==> config.mk <==
export PLATFORM = asap7
export DESIGN_NAME = apb_master
export DESIGN_NICKNAME = d
export VERILOG_FILES = /design/src/rtl/apb_master_pkg.sv /design/src/rtl/apb_master_wait_timer.sv /design/src/rtl/apb_master.sv
export SDC_FILE = /design/constraint.sdc
export NUM_CORES = 1
export LEC_CHECK = 0
export ABC_AREA = 1
export BUFFER_PORTS_ARGS = -buffer_cell BUFx4_ASAP7_75t_R
export CELL_PAD_IN_SITES_DETAIL_PLACEMENT = 1
export CELL_PAD_IN_SITES_GLOBAL_PLACEMENT = 2
export CORE_ASPECT_RATIO = 0.7
export CORE_MARGIN = 1
export CORE_UTILIZATION = 29
export CORNER = BC
export DETAILED_ROUTE_END_ITERATION = 6
export PLACE_DENSITY_LB_ADDON = 0.1
export SLEW_MARGIN = 20
export SYNTH_ARGS = -nofsm -noshare
export SYNTH_HDL_FRONTEND = slang
export SYNTH_HIERARCHICAL = 1
export SYNTH_MINIMUM_KEEP_SIZE = 0
export SYNTH_SLANG_ARGS = --single-unit
export TNS_END_PERCENT = 1
==> constraint.sdc <==
# times in ps, capacitances in fF
create_clock -name b_pclk -period 180 [get_ports b_pclk]
set_clock_uncertainty 10 [all_clocks]
set_input_delay 36 -clock b_pclk [delete_from_list [all_inputs] [get_ports b_pclk]]
set_output_delay 36 -clock b_pclk [all_outputs]
set_load 3 [all_outputs]
==> src/rtl/apb_master_pkg.sv <==
// Shared definitions for the APB master: state encoding and default widths.
package apb_master_pkg;

  localparam int DEF_ADDR_WD = 32;
  localparam int DEF_DATA_WD = 32;
  localparam int DEF_STRB_WD = DEF_DATA_WD / 8;
  localparam int DEF_PROT_WD = 3;
  localparam int DEF_TIMEOUT = 16;

  typedef enum logic [1:0] {
    ST_IDLE   = 2'd0,
    ST_SETUP  = 2'd1,
    ST_ACCESS = 2'd2,
    ST_RESP   = 2'd3
  } apb_state_e;

endpackage

==> src/rtl/apb_master_wait_timer.sv <==
// Wait-cycle timer for the ACCESS phase. Counts cycles with b_pready low,
// saturates instead of wrapping, and flags the cycle that is the last one
// allowed before the transfer must be abandoned.
module apb_wait_timer
  import apb_master_pkg::*;
#(
  parameter int TIMEOUT = DEF_TIMEOUT
) (
  input  logic b_pclk,
  input  logic b_prst_n,
  input  logic clear,
  input  logic enable,
  output logic expired
);

  localparam int CNT_WD = $clog2(TIMEOUT + 1);
  localparam logic [CNT_WD-1:0] CNT_MAX   = CNT_WD'(TIMEOUT);
  localparam logic [CNT_WD-1:0] LAST_WAIT = CNT_WD'(TIMEOUT - 1);

  logic [CNT_WD-1:0] count_q;
  logic [CNT_WD-1:0] count_d;

  // Next count: clear wins, otherwise step while enabled and not saturated.
  always_comb begin
    count_d = count_q;
    if (clear) begin
      count_d = '0;
    end else if (enable && (count_q != CNT_MAX)) begin
      count_d = count_q + CNT_WD'(1);
    end
  end

  // Counter register.
  always_ff @(posedge b_pclk or negedge b_prst_n) begin
    if (!b_prst_n) begin
      count_q <= '0;
    end else begin
      count_q <= count_d;
    end
  end

  // count_q holds the waits already spent, so reaching TIMEOUT-1 means the
  // current low-ready cycle is the final one tolerated.
  assign expired = (count_q >= LAST_WAIT);

endmodule

==> src/rtl/apb_master.sv <==
// APB master: accepts one command at a time, runs SETUP/ACCESS on the APB
// bus, and returns a registered response. A transfer whose completer never
// raises b_pready is abandoned after TIMEOUT wait cycles with rsp_err set.
module apb_master
  import apb_master_pkg::*;
#(
  parameter int ADDR_WD = DEF_ADDR_WD,
  parameter int DATA_WD = DEF_DATA_WD,
  parameter int STRB_WD = DEF_STRB_WD,
  parameter int PROT_WD = DEF_PROT_WD,
  parameter int TIMEOUT = DEF_TIMEOUT
) (
  input  logic               b_pclk,
  input  logic               b_prst_n,
  // command channel
  input  logic               cmd_valid,
  output logic               cmd_ready,
  input  logic               cmd_write,
  input  logic [ADDR_WD-1:0] cmd_addr,
  input  logic [DATA_WD-1:0] cmd_wdata,
  input  logic [STRB_WD-1:0] cmd_strb,
  input  logic [PROT_WD-1:0] cmd_prot,
  // response channel
  output logic               rsp_valid,
  input  logic               rsp_ready,
  output logic [DATA_WD-1:0] rsp_rdata,
  output logic               rsp_err,
  // APB bus
  output logic               b_psel,
  output logic               b_penable,
  output logic               b_pwrite,
  output logic [ADDR_WD-1:0] b_paddr,
  output logic [DATA_WD-1:0] b_pwdata,
  output logic [PROT_WD-1:0] b_pprot,
  output logic [STRB_WD-1:0] b_pstrb,
  input  logic [DATA_WD-1:0] b_prdata,
  input  logic               b_pready
);

  apb_state_e state_q, state_d;

  logic               psel_q, psel_d;
  logic               penable_q, penable_d;
  logic               pwrite_q, pwrite_d;
  logic [ADDR_WD-1:0] paddr_q, paddr_d;
  logic [DATA_WD-1:0] pwdata_q, pwdata_d;
  logic [PROT_WD-1:0] pprot_q, pprot_d;
  logic [STRB_WD-1:0] pstrb_q, pstrb_d;

  logic               rsp_valid_q, rsp_valid_d;
  logic               rsp_err_q, rsp_err_d;
  logic [DATA_WD-1:0] rsp_rdata_q, rsp_rdata_d;

  logic timer_clear;
  logic timer_enable;
  logic timer_expired;

  apb_wait_timer #(
    .TIMEOUT (TIMEOUT)
  ) u_wait_timer (
    .b_pclk   (b_pclk),
    .b_prst_n (b_prst_n),
    .clear    (timer_clear),
    .enable   (timer_enable),
    .expired  (timer_expired)
  );

  // Next state and next registered outputs; everything holds unless a phase
  // transition says otherwise.
  always_comb begin
    state_d      = state_q;
    psel_d       = psel_q;
    penable_d    = penable_q;
    pwrite_d     = pwrite_q;
    paddr_d      = paddr_q;
    pwdata_d     = pwdata_q;
    pprot_d      = pprot_q;
    pstrb_d      = pstrb_q;
    rsp_valid_d  = rsp_valid_q;
    rsp_err_d    = rsp_err_q;
    rsp_rdata_d  = rsp_rdata_q;
    timer_clear  = 1'b0;
    timer_enable = 1'b0;

    case (state_q)
      ST_IDLE: begin
        if (cmd_valid) begin
          state_d     = ST_SETUP;
          psel_d      = 1'b1;
          penable_d   = 1'b0;
          pwrite_d    = cmd_write;
          paddr_d     = cmd_addr;
          pwdata_d    = cmd_wdata;
          pprot_d     = cmd_prot;
          pstrb_d     = cmd_write ? cmd_strb : '0;
          timer_clear = 1'b1;
        end
      end

      ST_SETUP: begin
        state_d   = ST_ACCESS;
        penable_d = 1'b1;
      end

      ST_ACCESS: begin
        timer_enable = ~b_pready;
        if (b_pready) begin
          state_d     = ST_RESP;
          psel_d      = 1'b0;
          penable_d   = 1'b0;
          rsp_valid_d = 1'b1;
          rsp_err_d   = 1'b0;
          rsp_rdata_d = pwrite_q ? '0 : b_prdata;
        end else if (timer_expired) begin
          state_d     = ST_RESP;
          psel_d      = 1'b0;
          penable_d   = 1'b0;
          rsp_valid_d = 1'b1;
          rsp_err_d   = 1'b1;
          rsp_rdata_d = '0;
        end
      end

      ST_RESP: begin
        if (rsp_ready) begin
          state_d     = ST_IDLE;
          rsp_valid_d = 1'b0;
        end
      end

      default: begin
        state_d = ST_IDLE;
      end
    endcase
  end

  // FSM state register.
  always_ff @(posedge b_pclk or negedge b_prst_n) begin
    if (!b_prst_n) begin
      state_q <= ST_IDLE;
    end else begin
      state_q <= state_d;
    end
  end

  // APB bus output registers.
  always_ff @(posedge b_pclk or negedge b_prst_n) begin
    if (!b_prst_n) begin
      psel_q    <= 1'b0;
      penable_q <= 1'b0;
      pwrite_q  <= 1'b0;
      paddr_q   <= '0;
      pwdata_q  <= '0;
      pprot_q   <= '0;
      pstrb_q   <= '0;
    end else begin
      psel_q    <= psel_d;
      penable_q <= penable_d;
      pwrite_q  <= pwrite_d;
      paddr_q   <= paddr_d;
      pwdata_q  <= pwdata_d;
      pprot_q   <= pprot_d;
      pstrb_q   <= pstrb_d;
    end
  end

  // Response channel registers.
  always_ff @(posedge b_pclk or negedge b_prst_n) begin
    if (!b_prst_n) begin
      rsp_valid_q <= 1'b0;
      rsp_err_q   <= 1'b0;
      rsp_rdata_q <= '0;
    end else begin
      rsp_valid_q <= rsp_valid_d;
      rsp_err_q   <= rsp_err_d;
      rsp_rdata_q <= rsp_rdata_d;
    end
  end

  assign cmd_ready = (state_q == ST_IDLE);

  assign b_psel    = psel_q;
  assign b_penable = penable_q;
  assign b_pwrite  = pwrite_q;
  assign b_paddr   = paddr_q;
  assign b_pwdata  = pwdata_q;
  assign b_pprot   = pprot_q;
  assign b_pstrb   = pstrb_q;

  assign rsp_valid = rsp_valid_q;
  assign rsp_err   = rsp_err_q;
  assign rsp_rdata = rsp_rdata_q;

endmodule

# Word level (Yosys, flattened, before mapping)
# Index checks and enable logic that the tools add are counted.
dict set report classes {
  addsub 1
  order_cmp 1
  eq_ne 7
  n_mux 25
  bitwise 1
  n_reduce_logical 13
}
# cell n
set ops {}
lappend ops {{two-way mux 32 bit} 3}
lappend ops {{AND reduction 3 bit} 4}
lappend ops {{two-way mux 1 bit} 11}
lappend ops {{two-way mux 5 bit} 2}
lappend ops {{two-way mux 2 bit} 4}
lappend ops {{one-hot mux 2 bit (4 select lines)} 1}
lappend ops {{nonzero test 2 bit} 4}
lappend ops {{adder 5 x 1 -> 5 bit (second input constant)} 1}
lappend ops {{greater-or-equal comparator 5 x 4 -> 1 bit (second input constant)} 1}
lappend ops {{!= test 5 bit (second input constant)} 1}
lappend ops {{equality test 2 bit (second input constant)} 2}
lappend ops {{two-way mux 4 bit} 1}
lappend ops {{!= test 2 bit (second input constant)} 2}
lappend ops {{one-hot mux 1 bit (2 select lines)} 2}
lappend ops {{AND reduction 2 bit} 2}
lappend ops {{!= test 3 bit (second input constant)} 1}
lappend ops {{one-hot mux 1 bit (3 select lines)} 1}
lappend ops {{nonzero test 3 bit} 1}
lappend ops {{equality test 2 x 1 -> 1 bit (second input constant)} 1}
lappend ops {{zero test 2 bit} 1}
lappend ops {{logical AND 1 bit} 1}
lappend ops {{NOT 1 bit} 1}
dict set report word_totals {
  regBits 115
  input_bits 109
  output_inout_bits 109
  word_cells 60
}

# Logic depth before layout (Yosys ltp)
# Gate-level depths: netlist of the first run.
dict set report logic_depth {
  depth_word 5
  mapped_depth 8
  ltp_nobuf 7
}

# Cells and area by module
# Netlist of the first run, hierarchy kept.
# mod instances cells_per_inst area_per_inst_um2 seq_area_each_um2
set by_module_without_submodules {}
lappend by_module_without_submodules {apb_master 1 519 74.664 41.699}
lappend by_module_without_submodules {apb_wait_timer 1 40 5.453 1.895}

# Worst setup path after synthesis of the first run
# Ideal clock, no wire load.
dict set report synth_timing {
  kind {reg-to-reg}
  startpoint {register u_wait_timer.count_q[1]}
  endpoint {register psel_q (netlist: b_psel)}
  setup_ps 14.7
  arrival_ps 167.4
  required_time_ps 155.3
  setup_slack_ps -12.0
  path_stages_with_launch 8
  n_path_buf 1
  period_less_slack_ps 192.0
  cell_sequence {DFFASRHQNx1 > NOR3x2 > AO21x1 > NOR2x1 > NOR2x2 > BUFx6f > INVx1 > AO21x2}
}
dict set report synth_via {
  elab_chain_cells 3
}
# element line
set synth_lines {}
lappend synth_lines {{start: declaration} apb_master_wait_timer.sv:20} ;# logic [CNT_WD-1:0] count_q;
lappend synth_lines {{start signal: assignment} apb_master_wait_timer.sv:38} ;# count_q <= count_d;
lappend synth_lines {{greater-or-equal comparator 5 x 4 -> 1 bit} apb_master_wait_timer.sv:44} ;# assign expired = (count_q >= LAST_WAIT);
lappend synth_lines {{named net timer_expired} apb_master.sv:56} ;# logic timer_expired;
lappend synth_lines {{!= test 3 bit (no source line)} -}
lappend synth_lines {{AND reduction 3 bit (no source line)} -}
lappend synth_lines {{end signal: assignment} apb_master.sv:157} ;# psel_q <= psel_d;
lappend synth_lines {{end: declaration} apb_master.sv:42} ;# logic psel_q, psel_d;
# The timed path passes the listed nets, and every way through them passes these cells.
# A chain may end at the register's enable or synchronous reset.

# Worst setup path in the final report of the first run
dict set report layout_timing {
  startpoint {register state_q[1]}
  endpoint {output port cmd_ready}
}
dict set report layout_via {
  elab_chain_cells 1
}
# element line
set layout_lines {}
lappend layout_lines {{start: declaration} apb_master.sv:40} ;# apb_state_e state_q, state_d;
lappend layout_lines {{start signal: assignment} apb_master.sv:142} ;# state_q <= state_d;
lappend layout_lines {{zero test 2 bit} apb_master.sv:180} ;# assign cmd_ready = (state_q == ST_IDLE);
lappend layout_lines {{end: declaration} apb_master.sv:17} ;# output logic cmd_ready,
# No other way between the ends.

==> results of run 1 <==
cell type report:
class	count	area [sq um]	area share
inverters	127	5.67	0.0434
clock buffers	26	4.91	0.0376
clock inverters	6	0.467	0.00357
multi-input cells	283	27.0	0.206
repair buffers	437	41.2	0.315
well taps	102	2.97	0.0227
flip-flops and latches	115	43.6	0.333
tie cells	115	5.03	0.0385
registers in the layout (all words and copies together) (netlist names), 2 cells and up:
signal and cells:
b_paddr 32, b_pprot 3, b_pstrb 4, b_pwdata 32, rsp_rdata 32, state_q 2
u_wait_timer/count_q 5
cell usage after synthesis:
| library cell | count | area share |
|---|---|---|
| NOR2x1 | 112 | 0.12 |
| AND3x1 | 34 | 0.037 |
| NOR2x2 | 3 | 0.0055 |
| INVx1 | 125 | 0.068 |
| DFFASRHQNx1 | 115 | 0.54 |
| AND4x1 | 1 | 0.0013 |
| AND2x2 | 1 | 0.0011 |
| AOI21x1 | 2 | 0.0029 |
| AO21x1 | 48 | 0.052 |
| NAND2x2 | 2 | 0.0036 |
| NAND3x1 | 2 | 0.0040 |
| BUFx6f | 16 | 0.029 |
| OR3x1 | 1 | 0.0011 |
| OA21x2 | 1 | 0.0013 |
| BUFx12f | 2 | 0.0066 |
| TIEHIx1 | 2 | 0.0011 |
| INVx2 | 1 | 0.00073 |
| AOI211x1 | 1 | 0.0022 |
| INVx5 | 1 | 0.0013 |
| BUFx4f | 2 | 0.0029 |
| AO21x2 | 54 | 0.069 |
| BUFx2 | 11 | 0.010 |
| NAND2x1 | 9 | 0.0098 |
| OAI21x1 | 6 | 0.0087 |
| BUFx3 | 1 | 0.0011 |
| NOR3x2 | 1 | 0.0036 |
| AND2x4 | 1 | 0.0018 |
| OAI22x1 | 4 | 0.0073 |
kinds of logic after synthesis:
| logic type | count (synthesis) | share of synthesized area |
|---|---|---|
| buffers and inverters | 159 | 0.120 |
| AND/OR/NAND/NOR | 167 | 0.191 |
| other | 2 | 0.00109 |
| AO/OA/AOI/OAI | 116 | 0.144 |
| flip-flops | 115 | 0.544 |
power breakdown:
group / leakage [nW] / switching (mW) / total, mW / internal (mW)
clock: 4.91 / 0.412 / 1.18 / 0.765
sequential: 12.8 / 0.355 / 1.94 / 1.59
combinational: 50.0 / 1.56 / 3.28 / 1.72
tightest hold or removal path, cell delays in order:
cell	delay, ps
BUFx2	10
BUFx4	17
AND3x1	11
AO21x1	13
per-layer routing:
| metal | vias to the layer above | part of all wire | GRT usage |
|---|---|---|---|
| M7 | - | 0 | 0 |
| M6 | 0 | 0 | 0 |
| M5 | 2 | 0.063 | 0.0315 |
| M4 | 167 | 0.075 | 0.0290 |
| M3 | 363 | 0.46 | 0.158 |
| M2 | 3614 | 0.40 | 0.180 |
| M1 | 2646 | - | - |
worst paths after layout:
check                                     end  slack [ps]
worst max-delay path                cmd_ready         -17
worst min-delay path            rsp_rdata[29]           4
worst max register to register  rsp_rdata[26]         -14
worst min register to register     b_pstrb[3]          30
max in group asynchronous        rsp_rdata[8]         117
min in group asynchronous       rsp_rdata[15]          14
what timing repair did:
action                     in CTS  in global routing
setup buffers                   4                  0
hold endpoints to repair      123                  0
resized for setup             114                  9
setup endpoints to repair     149                190
pin swaps                       5                  0
hold buffers                  181                  0
per-stage QoR:
| step | power, mW | setup slack (ps) | hold WS, ps | cell area (sq um) | utilization |
|---|---|---|---|---|---|
| floorplan | 3.94 | -12.0 | 9.10 | 85.1 | - |
| global placement | 4.99 | -11.8 | 29.5 | 110 | 0.403 |
| detailed placement | 5.01 | -13.5 | 29.3 | 110 | 0.403 |
| CTS | 6.43 | -20.6 | 1.01 | 130 | 0.478 |
| global route | 6.63 | -25.2 | 0.585 | 131 | 0.479 |
| finish | 6.40 | -16.8 | 4.16 | 131 | 0.479 |
==> results.sh, run 1 <==
export IMPL_fin_nets=1205
export IMPL_worst_pin_slew_ps=73.2
export IMPL_fin_crit_ps=197
export IMPL_status="complete, but fails checks"
export IMPL_period_share=1.09
export IMPL_die_x_um=21.9
export IMPL_fill_cells=1892
export IMPL_yosysSeqAreaShare=0.544
export IMPL_cpPeakStageDelay_ps=42
export IMPL_io_buffers=217
export IMPL_clock_root_buffer="BUFx4"
export IMPL_clk_latency_ps=61
export IMPL_synth_area_sq_um=80.1
export IMPL_syn_avg_cell_area_sq_um=0.143
export IMPL_max_freq_mhz=5080
export IMPL_worstPathMaxFanout=2
export IMPL_cts_tree="done"
export IMPL_syn_to_final_growth_pct=63.3
export IMPL_end_kind="output port"
export IMPL_synth_cell_type_count=28
export IMPL_grt_pass1_wl_um=3600
export IMPL_hold_path_startpoint="b_prdata[29]"
export IMPL_r2r_start="u_wait_timer/count_q[0]"
export IMPL_crit_chain="BUFx3 -> NAND2x1 -> INVx1 -> BUFx4f"
export IMPL_initial_core_util=0.294
export IMPL_hp_class="in -> reg"
export IMPL_whs_path_depth=4
export IMPL_clock_sinks=115
export IMPL_mostFrequentLayoutCell="BUFx2"
export IMPL_via_per_inst=5.61
export IMPL_grt_pass1_vias=7237
export IMPL_rsz0062_at_grt="yes"
export IMPL_fin_ws_ps=-16.8
export IMPL_maxSlewHeadroom=0.771
export IMPL_io_pins=218
export IMPL_routedWlPerCell_um=1.82
export IMPL_dpl_cell_count=994
export IMPL_drive_gt1_frac=0.486
export IMPL_rows=51
export IMPL_first_pass_iters=3
export IMPL_wirelength_um=2210
export IMPL_wl_m4_um=165
export IMPL_worstRegToRegCells=7
export IMPL_chipHeight_um=15.9
export IMPL_vias=6792
export IMPL_htree_levels=4
export IMPL_final_cell_mix="183 x BUFx2, 122 x INVx1, 115 x DFFASRHQNx1, 115 x TIEHIx1, 111 x NOR2x1"
export IMPL_dp_hpwl_um=1610
export IMPL_criticalPathCategory="reg -> out"
export IMPL_detail_route_iter0_violations=112
export IMPL_ant_nets=0
export IMPL_startpoint_type="register"
export IMPL_crit_cells=4
export IMPL_finalNonFillerCells=1211
export IMPL_wl_m3_um=1020
export IMPL_hold_viol=0
export IMPL_yosys_warnings=33
export IMPL_slowest_stage="DFFASRHQNx1"
export IMPL_cellPowerDensity_nw_per_um2=48900
export IMPL_grt_start_max_net_pins=33
export IMPL_finalWeightedCongestion=0.553
export IMPL_worstPathRequired_ps=134
export IMPL_clockBufferDepth=2
export IMPL_drv_cap=0
export IMPL_grt_overflow=0
export IMPL_gr_usage_all_layers=0.0811
export IMPL_cts_buffers=17
export IMPL_violations="setup timing"
export IMPL_dieArea_sq_um=348
export IMPL_power_leakage_nw=67.7
export IMPL_fp_coreArea_sq_um=273
export IMPL_yosys_register_bits=115
export IMPL_wirelength_m2_um=881
export IMPL_drc_errors=0
export IMPL_setup_viol=64
export IMPL_startpoint="state_q[1]"
export IMPL_setup_tns_ps=-385
export IMPL_vdd_drop_max_v=0.00955
export IMPL_antennaDiodeCount=0
export IMPL_worst_path_buf_inv=3
export IMPL_crit_family="flip-flops"
export IMPL_worstPathArrival_ps=151
export IMPL_maxSlewViolCount=0
export IMPL_clk_pin_slew_ps=11
export IMPL_syn_inst=559
Power figures use the tool's default switching activity.
==> inputs of run 2 (changes only) <==
--- a/config.mk
+++ b/config.mk
@@ -14,6 +14,7 @@
 export CORE_UTILIZATION = 29
 export CORNER = BC
 export DETAILED_ROUTE_END_ITERATION = 6
+export MAX_ROUTING_LAYER = M5
 export PLACE_DENSITY_LB_ADDON = 0.1
 export SLEW_MARGIN = 20
 export SYNTH_ARGS = -nofsm -noshare
==> results.sh, run 2 (synthesis gave the netlist of run 1 again) <==
export IMPL_fp_coreArea_sq_um=273
export IMPL_dp_hpwl_um=1600
export IMPL_htree_levels=4
export IMPL_detail_route_iter0_violations=156
export IMPL_maxSlewHeadroom=0.766
export IMPL_cts_tree="done"
export IMPL_fin_ws_ps=-17.0
export IMPL_hold_path_startpoint="rsp_ready"
export IMPL_grt_pass1_vias=6950
export IMPL_grt_start_max_net_pins=33
export IMPL_vias=6823
export IMPL_rows=51
export IMPL_finalWeightedCongestion=0.597
export IMPL_fin_crit_ps=197
export IMPL_io_buffers=217
export IMPL_crit_chain="BUFx3 -> NAND2x1 -> INVx1 -> BUFx4f"
export IMPL_r2r_start="u_wait_timer/count_q[0]"
export IMPL_slowest_stage="DFFASRHQNx1"
export IMPL_fin_nets=1205
export IMPL_clockBufferDepth=2
export IMPL_place_area_sq_um=110
export IMPL_clock_sinks=115
export IMPL_status="complete, but fails checks"
export IMPL_fin_total_pwr_mw=6.41
export IMPL_worstPathArrival_ps=151
export IMPL_period_share=1.09
export IMPL_antennaDiodeCount=0
export IMPL_drive_gt1_frac=0.485
export IMPL_cpPeakStageDelay_ps=42
export IMPL_syn_to_final_growth_pct=63.3
export IMPL_worst_pin_slew_ps=75.0
export IMPL_grt_pass1_wl_um=3570
export IMPL_worst_path_buf_inv=3
export IMPL_io_pins=218
export IMPL_cts_buffers=17
export IMPL_whs_path_depth=5
export IMPL_clock_root_buffer="BUFx4"
export IMPL_r2r_setup_slack_ps=-12
export IMPL_violations="setup timing"
export IMPL_worstRegToRegCells=7
export IMPL_ant_nets=0
export IMPL_die_x_um=21.9
export IMPL_worstPathRequired_ps=134
export IMPL_setup_tns_ps=-354
export IMPL_clk_pin_slew_ps=10
export IMPL_first_pass_iters=2
export IMPL_hp_class="in -> reg"
export IMPL_end_kind="output port"
export IMPL_finalInstanceArea_sq_um=131
export IMPL_setup_viol=46
export IMPL_multiInputGateArea_sq_um=27.0
export IMPL_startpoint_type="register"
export IMPL_final_cell_mix="180 x BUFx2, 122 x INVx1, 115 x DFFASRHQNx1, 115 x TIEHIx1, 111 x NOR2x1"
export IMPL_cellPowerDensity_nw_per_um2=49000
export IMPL_routedWlPerCell_um=1.84
export IMPL_hold_viol=0
export IMPL_initial_core_util=0.294
export IMPL_drc_errors=0
export IMPL_via_per_inst=5.65
export IMPL_max_freq_mhz=5080
export IMPL_mostFrequentLayoutCell="BUFx2"
export IMPL_regArea_sq_um=43.6
export IMPL_maxSlewViolCount=0
export IMPL_criticalPathCategory="reg -> out"
export IMPL_wirelength_um=2230
export IMPL_gr_usage_all_layers=0.105
export IMPL_power_leakage_nw=67.8
export IMPL_rsz0062_at_grt="yes"
export IMPL_drv_cap=0
export IMPL_dieArea_sq_um=348
export IMPL_vdd_drop_max_v=0.0101
export IMPL_chipHeight_um=15.9
export IMPL_grt_overflow=0
export IMPL_worstPathMaxFanout=2
export IMPL_clk_latency_ps=60
export IMPL_crit_family="flip-flops"
export IMPL_hold_end="state_q[1]"
export IMPL_fill_cells=1869
export IMPL_timing_rr_end="rsp_rdata[7]"
[run 2: cell types whose count changed in the layout (fill, tap and decap cells not counted), sizes merged]
| cell | before | now |
|---|---|---|
| BUF | 463 | 464 |
| INV | 133 | 129 |
[run 2: stage by stage]
stage	utilization	hold WS, ps	setup WS [ps]	cells
global route	0.479	1.18	-25.5	1208
CTS	0.478	1.11	-20.6	1208
floorplan	-	9.10	-12.0	672
global placement	0.403	29.5	-12.6	996
detailed placement	0.403	29.1	-14.7	996
finish	0.479	4.23	-17.0	1208
[run 2: area by class of cell]
type | instances | area share
Multi-Input combinational cell | 283 | 0.206
Timing Repair Buffer | 437 | 0.315
Tap cell | 102 | 0.0227
Inverter | 127 | 0.0434
Sequential cell | 115 | 0.333
Clock buffer | 27 | 0.0392
Tie cell | 115 | 0.0385
Clock inverter | 2 | 0.00111
[run 2: how the worst max path moves through the flow]
stage	startpoint	end	slack, ps	depth (start not counted)
final	state_q[1]	cmd_ready	-17	4
after global routing	state_q[1]	cmd_ready	-25	4
after CTS	state_q[1]	cmd_ready	-21	4
after detailed placement	u_wait_timer/count_q[0]	b_psel	-15	7
after global placement	u_wait_timer/count_q[2]	rsp_valid	-13	8
after floorplan	u_wait_timer/count_q[1]	b_psel	-12	7
[run 2: power by group]
part,internal (mW),switching (mW)
logic,1.73,1.57
clock network,0.783,0.389
registers,1.59,0.355
total,4.10,2.31
[run 2: metal layers]
layer	part of all wire	wire [um]	up-vias	global-route usage
M2	0.41	922	3679	0.185
M6	0	0	0	-
M4	0.066	148	160	0.0271
M5	0.063	141	0	0.0313
M7	0	0	-	-
M3	0.46	1020	340	0.153
M1	-	-	2644	-
[run 2: repair_timing]
action,in CTS,in global routing
gates resized for setup,114,11
hold buffers,179,0
setup buffers,4,0
hold endpoints to repair,122,0
gates cloned,0,0
endpoints found under the setup margin,149,195
pin swaps,3,2
[run 2: tightest hold or removal path: stages]
cell	delay, ps
BUFx4	14
INVx1	5
AND3x1	16
NOR2x1	8
NAND2x1	6
